## src/rtl/mem_access_stage.sv

```systemverilog
// mem_access_stage: multi-cycle load/store stage between the ALU and writeback.
// Accepts one memory op per handshake, drives a ready/valid data-memory port
// (holding the request until mem_ready), extends load data and pulses writeback.
// Misaligned accesses are flagged on misalign and never issued.
//
// Ports:
//   clock, reset            rising-edge clock, synchronous active-high reset
//   in_valid/in_ready       op handshake from the ALU (in_ready only in IDLE)
//   opcode/address          MIPS opcode and effective byte address
//   store_data/dest_reg     rt content for stores, rt index for loads
//   mem_req/mem_we          memory request and write enable
//   mem_addr                word address (address[ADDR_W-1:2])
//   mem_wdata/mem_wstrb     lane-replicated store data and byte enables
//   mem_ready/mem_rdata     memory completion and read word
//   wb_valid/wb_reg/wb_data one-cycle load writeback
//   misalign                one-cycle misaligned (or timed-out) access flag
//   busy                    stage not idle, stalls PC update
//
// Optional: define MEM_TIMEOUT_EN to abort a request after TIMEOUT_CYCLES
// wait cycles without mem_ready (reported on misalign).
module mem_access_stage #(
    parameter int unsigned ADDR_W         = 32,
    parameter int unsigned TIMEOUT_CYCLES = 16
) (
    input  logic              clock,
    input  logic              reset,
    input  logic              in_valid,
    output logic              in_ready,
    input  logic [5:0]        opcode,
    input  logic [ADDR_W-1:0] address,
    input  logic [31:0]       store_data,
    input  logic [4:0]        dest_reg,
    output logic              mem_req,
    output logic              mem_we,
    output logic [ADDR_W-3:0] mem_addr,
    output logic [31:0]       mem_wdata,
    output logic [3:0]        mem_wstrb,
    input  logic              mem_ready,
    input  logic [31:0]       mem_rdata,
    output logic              wb_valid,
    output logic [4:0]        wb_reg,
    output logic [31:0]       wb_data,
    output logic              misalign,
    output logic              busy
);

    localparam logic [5:0] OP_LB  = 6'h20;
    localparam logic [5:0] OP_LH  = 6'h21;
    localparam logic [5:0] OP_LW  = 6'h23;
    localparam logic [5:0] OP_LBU = 6'h24;
    localparam logic [5:0] OP_LHU = 6'h25;
    localparam logic [5:0] OP_SB  = 6'h28;
    localparam logic [5:0] OP_SH  = 6'h29;
    localparam logic [5:0] OP_SW  = 6'h2B;

    typedef enum logic [1:0] {S_IDLE, S_REQ, S_RESP, S_ERR} state_t;

    state_t            r_state;
    state_t            w_state_nxt;
    logic [5:0]        r_op;
    logic [1:0]        r_lane;
    logic [4:0]        r_dest;

    logic              w_capture;
    logic              w_timed_out;
    logic              w_is_load;
    logic              w_is_store;
    logic              w_misaligned;
    logic              w_r_is_load;
    logic [31:0]       w_st_data;
    logic [3:0]        w_st_strb;
    logic [31:0]       w_ld_data;

    logic              w_mem_req;
    logic              w_mem_we;
    logic [ADDR_W-3:0] w_mem_addr;
    logic [31:0]       w_mem_wdata;
    logic [3:0]        w_mem_wstrb;
    logic              w_wb_valid;
    logic [4:0]        w_wb_reg;
    logic [31:0]       w_wb_data;
    logic              w_misalign;

    // Incoming op decode and alignment check
    always_comb begin
        w_is_load    = (opcode == OP_LB) || (opcode == OP_LH) || (opcode == OP_LW) ||
                       (opcode == OP_LBU) || (opcode == OP_LHU);
        w_is_store   = (opcode == OP_SB) || (opcode == OP_SH) || (opcode == OP_SW);
        w_misaligned = (((opcode == OP_LH) || (opcode == OP_LHU) || (opcode == OP_SH)) && address[0]) ||
                       (((opcode == OP_LW) || (opcode == OP_SW)) && (address[1:0] != 2'b00));
    end

    // Store lane replication and byte enables
    always_comb begin
        w_st_data = store_data;
        w_st_strb = 4'b0000;
        case (opcode)
            OP_SB: begin
                w_st_data = {4{store_data[7:0]}};
                w_st_strb = 4'b0001 << address[1:0];
            end
            OP_SH: begin
                w_st_data = {2{store_data[15:0]}};
                w_st_strb = address[1] ? 4'b1100 : 4'b0011;
            end
            OP_SW:   w_st_strb = 4'b1111;
            default: w_st_data = 32'h0;
        endcase
    end

    // Load lane extraction and sign/zero extension from the captured op
    always_comb begin
        logic [7:0]  v_byte;
        logic [15:0] v_half;
        v_byte      = mem_rdata[{r_lane, 3'b000} +: 8];
        v_half      = mem_rdata[{r_lane[1], 4'b0000} +: 16];
        w_r_is_load = 1'b1;
        case (r_op)
            OP_LB:   w_ld_data = {{24{v_byte[7]}}, v_byte};
            OP_LBU:  w_ld_data = {24'h0, v_byte};
            OP_LH:   w_ld_data = {{16{v_half[15]}}, v_half};
            OP_LHU:  w_ld_data = {16'h0, v_half};
            OP_LW:   w_ld_data = mem_rdata;
            default: begin
                w_ld_data   = 32'h0;
                w_r_is_load = 1'b0;
            end
        endcase
    end

`ifdef MEM_TIMEOUT_EN
    localparam int unsigned CNT_W = $clog2(TIMEOUT_CYCLES + 1);
    logic [CNT_W-1:0] r_count;

    // Wait-cycle counter, cleared when a request is issued
    always_ff @(posedge clock) begin
        if (reset || w_capture) begin
            r_count <= '0;
        end else if ((r_state == S_REQ) && !mem_ready) begin
            r_count <= r_count + CNT_W'(1);
        end
    end

    assign w_timed_out = (r_count == CNT_W'(TIMEOUT_CYCLES - 1));
`else
    logic w_unused_timeout;
    assign w_unused_timeout = (TIMEOUT_CYCLES != 0);
    assign w_timed_out      = 1'b0;
`endif

    // Next state and next registered outputs
    always_comb begin
        w_state_nxt = r_state;
        w_capture   = 1'b0;
        w_mem_req   = 1'b0;
        w_mem_we    = 1'b0;
        w_mem_addr  = '0;
        w_mem_wdata = 32'h0;
        w_mem_wstrb = 4'b0000;
        w_wb_valid  = 1'b0;
        w_wb_reg    = 5'd0;
        w_wb_data   = 32'h0;
        w_misalign  = 1'b0;
        case (r_state)
            S_IDLE: begin
                // Non-memory opcodes are consumed here with no effect
                if (in_valid && (w_is_load || w_is_store)) begin
                    if (w_misaligned) begin
                        w_state_nxt = S_ERR;
                        w_misalign  = 1'b1;
                    end else begin
                        w_state_nxt = S_REQ;
                        w_capture   = 1'b1;
                        w_mem_req   = 1'b1;
                        w_mem_we    = w_is_store;
                        w_mem_addr  = address[ADDR_W-1:2];
                        w_mem_wdata = w_st_data;
                        w_mem_wstrb = w_st_strb;
                    end
                end
            end
            S_REQ: begin
                if (mem_ready) begin
                    w_state_nxt = S_RESP;
                    w_wb_valid  = w_r_is_load;
                    w_wb_reg    = w_r_is_load ? r_dest : 5'd0;
                    w_wb_data   = w_ld_data;
                end else if (w_timed_out) begin
                    w_state_nxt = S_ERR;
                    w_misalign  = 1'b1;
                end else begin
                    // Hold the request stable until memory responds
                    w_mem_req   = 1'b1;
                    w_mem_we    = mem_we;
                    w_mem_addr  = mem_addr;
                    w_mem_wdata = mem_wdata;
                    w_mem_wstrb = mem_wstrb;
                end
            end
            S_RESP:  w_state_nxt = S_IDLE;
            S_ERR:   w_state_nxt = S_IDLE;
            default: w_state_nxt = S_IDLE;
        endcase
    end

    // State, captured op and output registers
    always_ff @(posedge clock) begin
        if (reset) begin
            r_state   <= S_IDLE;
            r_op      <= 6'd0;
            r_lane    <= 2'd0;
            r_dest    <= 5'd0;
            in_ready  <= 1'b1;
            busy      <= 1'b0;
            mem_req   <= 1'b0;
            mem_we    <= 1'b0;
            mem_addr  <= '0;
            mem_wdata <= 32'h0;
            mem_wstrb <= 4'b0000;
            wb_valid  <= 1'b0;
            wb_reg    <= 5'd0;
            wb_data   <= 32'h0;
            misalign  <= 1'b0;
        end else begin
            r_state   <= w_state_nxt;
            if (w_capture) begin
                r_op   <= opcode;
                r_lane <= address[1:0];
                r_dest <= dest_reg;
            end
            in_ready  <= (w_state_nxt == S_IDLE);
            busy      <= (w_state_nxt != S_IDLE);
            mem_req   <= w_mem_req;
            mem_we    <= w_mem_we;
            mem_addr  <= w_mem_addr;
            mem_wdata <= w_mem_wdata;
            mem_wstrb <= w_mem_wstrb;
            wb_valid  <= w_wb_valid;
            wb_reg    <= w_wb_reg;
            wb_data   <= w_wb_data;
            misalign  <= w_misalign;
        end
    end

endmodule

```

## config.mk

```make
export PLATFORM = asap7
export DESIGN_NAME = mem_access_stage
export DESIGN_NICKNAME = d
export VERILOG_FILES = /design/src/rtl/mem_access_stage.sv
export SDC_FILE = /design/constraint.sdc
export NUM_CORES = 1
export LEC_CHECK = 0
export BUFFER_PORTS_ARGS = -buffer_cell BUFx3_ASAP7_75t_R
export CAP_MARGIN = 20
export CORE_MARGIN = 0.75
export CORE_UTILIZATION = 38
export CORNER = BC
export DETAILED_ROUTE_END_ITERATION = 8
export MAX_ROUTING_LAYER = M5
export SLEW_MARGIN = 20
export SYNTH_ARGS = -nofsm -noshare
export SYNTH_HDL_FRONTEND = slang
export SYNTH_SLANG_ARGS = --single-unit
```

## constraint.sdc

```tcl
# times in ps, capacitances in fF
create_clock -name clock -period 230 [get_ports clock]
set_clock_uncertainty 20 [all_clocks]
set_input_delay 23 -clock clock [delete_from_list [all_inputs] [get_ports clock]]
set_output_delay 23 -clock clock [all_outputs]
set_load 5 [all_outputs]
```

After elaboration in Yosys (flattened, before gate mapping)
Index checks and enable logic that the tools add are counted.

cells by class
  equality and inequality tests = 17
  shift-type cells = 3
  multiplexer cells = 31
  bitwise logic cells = 5
  reductions and logical operators = 23

operators by type and width
  kind                number
  $pmux 32 s5         1
  $mux 32             3
  $pmux 32 s3         1
  $mux 30             3
  $eq 6x6->1 const B  13
  $pmux 32 s2         1
  $pmux 30 s2         1
  $shiftx 32x6->16    1
  $shiftx 32x6->8     1
  $mux 4              4
  $pmux 4 s3          1
  $logic_or 1x1->1    11
  $mux 1              9
  $pmux 4 s2          1
  $mux 2              3
  $pmux 2 s3          1
  $reduce_or 3->1     2
  $not 1->1           5
  $reduce_or 5->1     1
  $eq 2x2->1 const B  2
  $logic_not 2->1     2
  $pmux 1 s2          2
  $reduce_bool 2->1   2
  $reduce_or 4->1     1
  5 further kinds     7

word-level totals
  bits in registers = 124
  input port bits = 111
  output and inout bits = 109
  logic and storage cells = 94

Depth between registers and ports, before layout
Gate-level depths: netlist of run 1.

  word-level depth = 10
  depth in mapped cells = 8
  mapped depth without buffers = 5

Worst setup path before layout of run 1
No wires, ideal clock.

  path type = register to register
  from = register r_lane[1]
  to = register wb_data[22]
  arrival = 175.8 ps
  slack = 19.1 ps
  stages on the path, launching flop included = 7
  buffers on the path = 1
  cells stage by stage = DFFHQNx1 -> INVx2 -> AO21x1 -> AND4x1 -> AO21x1 -> BUFx2 -> OA21x2

on the way
  longest elaborated chain between the ends = 2
  elaborated cells on any way between the ends = 3

RTL lines
  item                                                 line      text
  from (decl)                                          61        logic [1:0] r_lane;
  from (signal assigned)                               228       r_lane <= address[1:0];
  $shiftx 32x6->16 or $shiftx 32x6->8 (tied branches)  116, 115
  $pmux 32 s5 (*)                                      118       case (r_op)
  to (signal assigned)                                 240       wb_data <= w_wb_data;
  to (decl)                                            42        output logic [31:0] wb_data,

Every way passes the cells marked *; elsewhere a longest branch is shown, timed or not.
A chain may end at the register's enable or synchronous reset.

Worst setup path after layout of run 1
  from = register r_state[0]
  to = register mem_wdata[25]

on the way
  longest elaborated chain between the ends = 2
  elaborated cells on any way between the ends = 4

RTL lines
  item                                           line  text
  from (decl)                                    58    state_t r_state;
  from (signal assigned)                         225   r_state <= w_state_nxt;
  $eq 2x1->1 or $logic_not 2->1 (tied branches)  164   case (r_state)
  $pmux 32 s2 or $ne 2x2->1 (tied branches)      -
  to (signal assigned)                           236   mem_wdata <= w_mem_wdata;
  to (decl)                                      36    output logic [31:0] mem_wdata,

Parallel ways exist; a longest one is shown, timed or not.

==> impl_metrics.ini, run 1 <==
[drt]
drtAntennaViolNets = 0
via_count = 8690
first_iter_violations = 203
avgViaCountPerCell = 6.27
dr_wl_m3_mm = 1.23
m2_length_um = 917
wl_per_cell_um = 1.83
wl_mm = 2.54
drt_pass1_iterations = 4
wl_m4_um = 277
drc = 0

[cells_and_area]
top_regs = mem_wdata (32), wb_data (32), mem_addr (30)
final_common_cell = BUFx2
area_growth_pct = 64.1
final_layout_size_suffix_gt1_frac = 0.641
diodes = 0
nets = 1375
layout_common_cells = BUFx2, BUFx3, INVx1

[cts]
htreeDepth = 4
clkTransAtPathRegs_ps = 12
clk_latency_ps = 63
cts_tree = built
cts_setup_buffers = 0
numCtsBuffers = 17
cts_hold_buf = 205
cts_root_buffer = BUFx4
ctsResizeCount = 0
numClockSinks = 124
cts_buffer_depth = 2

[setup_path]
cp.arrival_ps = 250
path_class = reg -> reg
critPathLaunchType = register
r2r_cells = 7
crit_required_ps = 258
end_kind = register
crit_path_max_fanout = 25

[die]
core_um2 = 221
die_w_um = 16.4
start_util = 0.382
die-area_um2 = 270
fp-row-count = 55
chipHeight_um = 16.4
io_pins = 220

[global_route]
grt_usage = 0.137
grt_pass1_vias = 7717
overflow = 0
grt_max_degree = 48
grt_pass1_wl_mm = 3.61

[timing]
fin_crit_sh = 0.964
drv_slew = 0
fin_tns_setup_ps = 0
rsz0062_at_grt = no
setup_viol = 0
max_freq_mhz = 4510
worst_slack_ps = 8.35
slew_headroom = 0.730
period_minus_slack_ps = 222
tightest_slew_ps = 86.4
hold_violations = 0

[logic_synthesis]
synthDistinctLibCells = 29
avgSynthCellArea_um2 = 0.125
yosysSeqAreaShare = 0.427
ys_ff_latch = 124
synth_cells = 679
synth_area_um2 = 84.6
synth_top_area_cell = DFFHQNx1
synth_area_leaders = DFFHQNx1, AND2x2, OA21x2, INVx1, AND3x1
ys_warn_count = 1
syn_nets = 790
synth_top_area_frac = 0.427

[power_and_ir_drop]
vdd_ir_drop_max_mv = 7.80
power.total_uw = 2140
power.leakage_uw = 0.101
cellPowerDensity_nw_per_um2 = 15400

[placed_design]
routabilityCongestion = 0.624
io_buffer_count = 219
place_worst_setup_slack_ps = 14.6
post-dp-hpwl_mm = 1.60

[min_path]
hp-class = in -> reg
hold_depth = 6

[flow_run]
drv_cap = 0

[status]
outcome = complete, no violations
[final timing paths]
check | startpoint | to | slack, ps
min | store_data[14] | mem_wdata[30] | 0.4
min reg2reg | r_op[4] | r_op[4] | 21
max reg2reg | r_state[0] | mem_wdata[25] | 8
max | r_state[0] | mem_wdata[25] | 8
[routing by layer]
layer | vias to the layer above | track usage | part of all wire
M1 | 3454 | - | -
M2 | 4455 | 0.235 | 0.36
M3 | 641 | 0.207 | 0.49
M4 | 140 | 0.0390 | 0.11
M5 | 0 | 0.0343 | 0.043
M6 | 0 | - | 0
M7 | - | - | 0
[synthesized netlist by cell type]
library cell,count
AO22x1,10
AOI21x1,10
AND5x2,2
OA21x2,65
INVx2,3
OR2x2,1
AOI221x1,8
OR3x1,11
DFFHQNx1,124
NOR2x2,2
BUFx2,40
BUFx3,5
INVx1,129
AND2x2,77
AO221x1,5
AO32x1,30
AO21x1,42
AND5x1,3
OA211x2,17
NAND2x1,21
AOI22x1,5
AND2x4,1
AND3x1,50
AO31x2,2
OR4x1,2
AND4x1,6
OAI22x1,4
BUFx6f,3
AO211x2,1
[cell families (layout without fill, tap and decap cells)]
kind of cell | Yosys count | in the layout | share of synthesized area
AO/OA/AOI/OAI | 199 | 199 | 0.268
buffers and inverters | 180 | 778 | 0.114
AND/OR/NAND/NOR | 176 | 176 | 0.191
flip-flops | 124 | 124 | 0.427
[worst max-delay path, cell delays in order, from the launching register on]
cell,delay [ps]
DFFHQNx1,42
INVx1,12
AND3x2,40
BUFx6f,25
AO22x1,27
AOI21x1,7
BUFx2,15
AOI221x1,10
[metrics by stage]
step	area, µm²	instances	hold WS (ps)	util
after floorplan	84.6	679	5.57	-
after global placement	105	981	15.5	0.476
after detailed placement	105	981	15.6	0.476
after CTS	126	1218	-41.9	0.572
after global routing	139	1387	0.499	0.627
final	139	1387	0.445	0.627
[where the power goes]
group / switching (µW) / internal (µW)
Clock: 377 / 663
Sequential: 2.78 / 824
Combinational: 109 / 163
[area by class of cell]
class	count	area, µm²
clock buffer	24	5.22
clock inverter	8	0.962
fill	1085	82.5
inverter	132	5.82
multi-input combinational	375	38.8
sequential	124	36.2
tap	110	3.21
timing repair buffer	614	48.6
Note: power is estimated with default switching activity, not from simulation.
==> run 2: changes to the inputs <==
Settings changed: ABC_AREA from default to 1, SKIP_CTS_REPAIR_TIMING from default to 1.
==> run 2 against run 1 <==
Against the previous run:
- power fell by 3.4%
- clock-buffer cell count fell by 2
- critical path depth rose by 2
- the run now ends with negative hold slack unresolved
- fmax rose by 2.5%
- utilization fell by 6.2 points
- combinational power fell by 7%
- critical endpoint is now wb_data[1]
- area after synthesis rose by 15%
- clock power fell by 5%
==> impl_metrics.ini, run 2 <==
[global_route]
grt_pass1_wl_mm = 3.30
grt_max_degree = 79
overflow = 0
grt_pass1_vias = 6733
grt_usage = 0.110

[logic_synthesis]
synthAdderAreaFrac = 0
yosys.cell_count.top_type = NAND2x1
synth_top_area_cell = DFFHQNx1
syn_nets = 898
ys_ff_latch = 124
synthDistinctLibCells = 27
synth_comb_area_leader = simple AND/OR/NAND/NOR gates
synthSimpleGateAreaFrac = 0.299
synth-xor-area-share = 0
synth_area_um2 = 97.0
ys_async_sr_fraction = 0
synth_area_leaders = DFFHQNx1, NAND2x1, AOI21x1, NAND3x1, INVx1
yosysSeqAreaShare = 0.373
synth_compound_gate_area_share = 0.213
avgSynthCellArea_um2 = 0.123
ys_warn_count = 1
synth_top_area_frac = 0.373
synthTopCellsByCount = NAND2x1, INVx1, DFFHQNx1, AOI21x1, NAND3x1
synth_cells = 787
ys.flop_type = DFFHQNx1

[power_and_ir_drop]
vdd_ir_drop_max_mv = 5.41
cellPowerDensity_nw_per_um2 = 14700
power.leakage_uw = 0.0991

[cells_and_area]
final_common_cell = BUFx3
nets = 1346
area_growth_pct = 45.3
layout_common_cells = BUFx3, BUFx2, NAND2x1
fin_util = 0.565
seq_area_um2 = 36.2
final_layout_size_suffix_gt1_frac = 0.433
multiInputGateArea_um2 = 49.8
final.fill_count = 1353
top_regs = mem_wdata (32), wb_data (32), mem_addr (30)
diodes = 0

[flow_run]
drv_cap = 0

[setup_path]
crit_path_max_fanout = 7
critPathLaunchType = register
critical_path.max_stage_delay_ps = 34
path_class = reg -> reg
crit_required_ps = 263
crit_slowest_cell = DFFHQNx1
cp_cell_sequence = INVx1 > AND3x1 > NAND2x1 > AO21x1 > AOI21x1 > AOI21x1 > BUFx2 > AOI21x1 > BUFx2
cp.arrival_ps = 249
end_kind = register
crit_top_cell = AOI21x1

[drt]
drc = 0
first_iter_violations = 96
dr_wl_m3_mm = 1.02
wl_mm = 2.24
m2_length_um = 901
avgViaCountPerCell = 5.71
via_count = 7792
drtAntennaViolNets = 0
wl_per_cell_um = 1.64
drt_pass1_iterations = 3
wl_m4_um = 220

[timing]
tightest_slew_ps = 178
slew_headroom = 0.443
rsz0062_at_grt = no
worst_slack_ps = 13.8
period_minus_slack_ps = 216
max_freq_mhz = 4630
hold_violations = 75
drv_slew = 0
fin_tns_setup_ps = 0
whs_ps = -41.2
setup_viol = 0
fin_crit_sh = 0.940

[cts]
cts_root_buffer = BUFx4
clk_latency_ps = 60
htreeDepth = 4
numCtsBuffers = 17
clkTransAtPathRegs_ps = 12
cts_tree = built
numClockSinks = 124
cts_buffer_depth = 2

[placed_design]
post-dp-hpwl_mm = 1.59
place_worst_setup_slack_ps = 8.14
routabilityCongestion = 0.560
io_buffer_count = 219

[die]
fp-row-count = 58
chipHeight_um = 17.5
start_util = 0.389
die_w_um = 17.5
core_um2 = 249
die-area_um2 = 306
io_pins = 220

[status]
violations = negative hold slack
outcome = finished with violations

[min_path]
hp-class = in -> reg
[run 2: cell types whose count changed after synthesis, sizes merged, moves of 42 or more]
| cell | change |
|---|---|
| OA21 | -59 |
| AOI21 | +107 |
| AND2 | -62 |
| AND3 | -45 |
| NAND2 | +173 |
| NAND3 | +42 |
[run 2: power breakdown]
part / internal, µW / total, µW / switching (µW)
sequential: 823 / 826 / 3.04
combinational: 128 / 254 / 127
clock: 603 / 986 / 383
[run 2: critical path, delay by kind of cell (launching register included)]
family                 cells  cell delay, ps
DFF                        1              34
and+or+nand+nor            2              45
AOI/OAI and AO/OA          4              66
buffers and inverters      3              41
[run 2: layer usage]
layer / vias to the layer above / share of wire / global-route usage
M1: 3317 / - / -
M2: 4000 / 0.40 / 0.195
M3: 363 / 0.45 / 0.151
M4: 112 / 0.098 / 0.0416
M5: 0 / 0.046 / 0.0304
M6: 0 / 0 / -
M7: - / 0 / -
[run 2: worst paths after layout]
path,start,end,slack (ps),cells past startpoint
min,mem_rdata[3],wb_data[3],-41,3
max,r_op[5],wb_data[1],14,9
min reg2reg,r_dest[4],wb_reg[4],14,1
max reg2reg,r_op[5],wb_data[1],14,9
[run 2: area by class of cell]
type | count | area share
timing repair buffer | 475 | 0.280
clock inverter | 10 | 0.00631
inverter | 148 | 0.0462
sequential | 124 | 0.257
tap | 116 | 0.0240
multi-input combinational | 469 | 0.353
clock buffer | 22 | 0.0334
[run 2: metrics by stage]
stage                     hold WS, ps  power (µW)  cells  cell area (µm²)
after floorplan                  7.04         965    787             97.0
after global placement           16.3        1050   1104              119
after detailed placement         16.4        1050   1104              119
after CTS                       -46.8        2020   1136              124
after global routing            -43.8        2110   1364              141
final                           -41.2        2070   1364              141
[run 2: kinds of logic after synthesis]
group           after synthesis
simple gates                290
buf+inv                     194
flops                       124
compound gates              179
==> run 3: changes to the inputs <==
Settings changed: SETUP_SLACK_MARGIN from default to 20.0.
==> run 3 against run 2 <==
Against the previous run:
- critical path depth stayed put
- combinational power is 6% higher
- first-iteration DRC count down 15%
- sequential power hardly changed
- non-clock buffer count rose by 5
- highest routed layer unchanged
- largest power group unchanged
- the flow still finishes with violations (negative hold slack)
- global-route usage increased by 0.063 points
==> impl_metrics.ini, run 3 (synthesized netlist as in run 2, its figures left out) <==
[power_and_ir_drop]
power.leakage_uw = 0.0975
combPwrFrac = 0.127
p_clk_frac = 0.482
p_switching_uw = 521
cellPowerDensity_nw_per_um2 = 15000
internal_power_uw = 1590
vdd_ir_drop_max_mv = 5.63
power_frac_seq = 0.391
sw_frac_of_total = 0.246

[timing]
whs_ps = -29.0
slew_headroom = 0.199
fin_tns_setup_ps = 0
drv_slew = 0
tightest_slew_ps = 256
setup_viol = 0
worst_slack_ps = 28.0
max_freq_mhz = 4950
hold_violations = 106
period_minus_slack_ps = 202
fin_crit_sh = 0.878
rsz0062_at_grt = no

[min_path]
min_to = r_op[1]
hp-class = in -> reg
worstHoldStart = opcode[1]
hold_depth = 4

[cts]
cts_buffer_depth = 2
htreeDepth = 4
clkTransAtPathRegs_ps = 12
clk_latency_ps = 61
numClockSinks = 124
cts_tree = built
numCtsBuffers = 17
cts_root_buffer = BUFx4

[flow_run]
drv_cap = 0

[setup_path]
critical_path.max_stage_delay_ps = 50
r2r_cells = 9
reg2reg_slack_ps = 28
path_class = reg -> reg
reg2reg_to = wb_data[27]
cp.depth = 9
cp.arrival_ps = 232
crit_family = simple AND/OR/NAND/NOR gates
r2r-start = r_lane[1]
crit_path_max_fanout = 10
crit_required_ps = 260
crit_top_cell = NAND2x2
cp_cell_sequence = AND2x4 > AO21x1 > NOR2x1 > NOR2x2 > NAND2x2 > NAND2x2 > NAND2x2 > BUFx6f > AOI21x1
end_kind = register
crit_slowest_cell = DFFHQNx2
critPathLaunchType = register
crit_buf_inv = 1

[die]
chipHeight_um = 17.5
die_w_um = 17.5
die-area_um2 = 306
core_um2 = 249
start_util = 0.389
io_pins = 220
fp-row-count = 58

[status]
outcome = finished with violations
violations = negative hold slack

[global_route]
grt_pass1_wl_mm = 3.28
grt_usage = 0.111
grt_pass1_vias = 6685
grt_max_degree = 79
overflow = 0

[placed_design]
dpl_cell_area_um2 = 118
post-dp-hpwl_mm = 1.59
io_buffer_count = 219
routabilityCongestion = 0.590
place_worst_setup_slack_ps = 6.53

[drt]
drc = 0
avgViaCountPerCell = 5.77
drt_pass1_iterations = 4
first_iter_violations = 82
via_count = 7893
wl_mm = 2.26
drtAntennaViolNets = 0
wl_per_cell_um = 1.65

[cells_and_area]
final_layout_size_suffix_gt1_frac = 0.435
layout_common_cells = BUFx3, BUFx2, NAND2x1
diodes = 0
final_area_um2 = 141
final_common_cell = BUFx3
area_growth_pct = 45.5
nets = 1351
final.fill_count = 1372
top_regs = mem_wdata (32), wb_data (32), mem_addr (30)
run 3: metal layers:
metal  vias to the layer above  wire [µm]  global-route usage
M2                        4063        905               0.202
M5                           0        116              0.0336
M4                         124        207              0.0394
M3                         380       1030               0.146
M6                           0          0                   -
M7                           -          0                   -
M1                        3326          -                   -
run 3: worst max path at each step:
stage,to,start
after global routing,wb_data[27],r_op[1]
final,wb_data[27],r_lane[1]
after CTS,wb_data[26],r_lane[1]
after detailed placement,mem_wdata[29],opcode[5]
after floorplan,wb_data[22],r_lane[1]
after global placement,mem_wdata[29],opcode[5]
run 3: cell type report:
cell class	count	area, µm²	share of cell area
Multi-Input combinational cell	469	49.8	0.353
Clock inverter	9	0.846	0.00599
Inverter	148	6.53	0.0463
Sequential cell	124	36.2	0.256
Timing Repair Buffer	480	39.6	0.280
Tap cell	116	3.38	0.0240
Clock buffer	22	4.91	0.0348
run 3: metrics by stage:
stage,instances,util,hold slack (ps),total power [µW]
floorplan,787,-,7.05,965
global placement,1104,0.474,16.4,1050
detailed placement,1104,0.474,16.6,1050
CTS,1135,0.497,-47.0,2050
global route,1368,0.566,-29.7,2160
finish,1368,0.566,-29.0,2110
run 3: worst min-delay path, cell delays in order:
cell	delay, ps
BUFx3	11
INVx1	9
AO21x1	14
NOR2x1	6
run 3: power groups by stage:
| stage | clock network, µW | logic (µW) | registers (µW) |
|---|---|---|---|
| global route | 1050 | 280 | 826 |
| global placement | 0 | 199 | 852 |
| floorplan | 0 | 113 | 852 |
| finish | 1020 | 269 | 827 |
| detailed placement | 0 | 199 | 852 |
| CTS | 1030 | 199 | 827 |
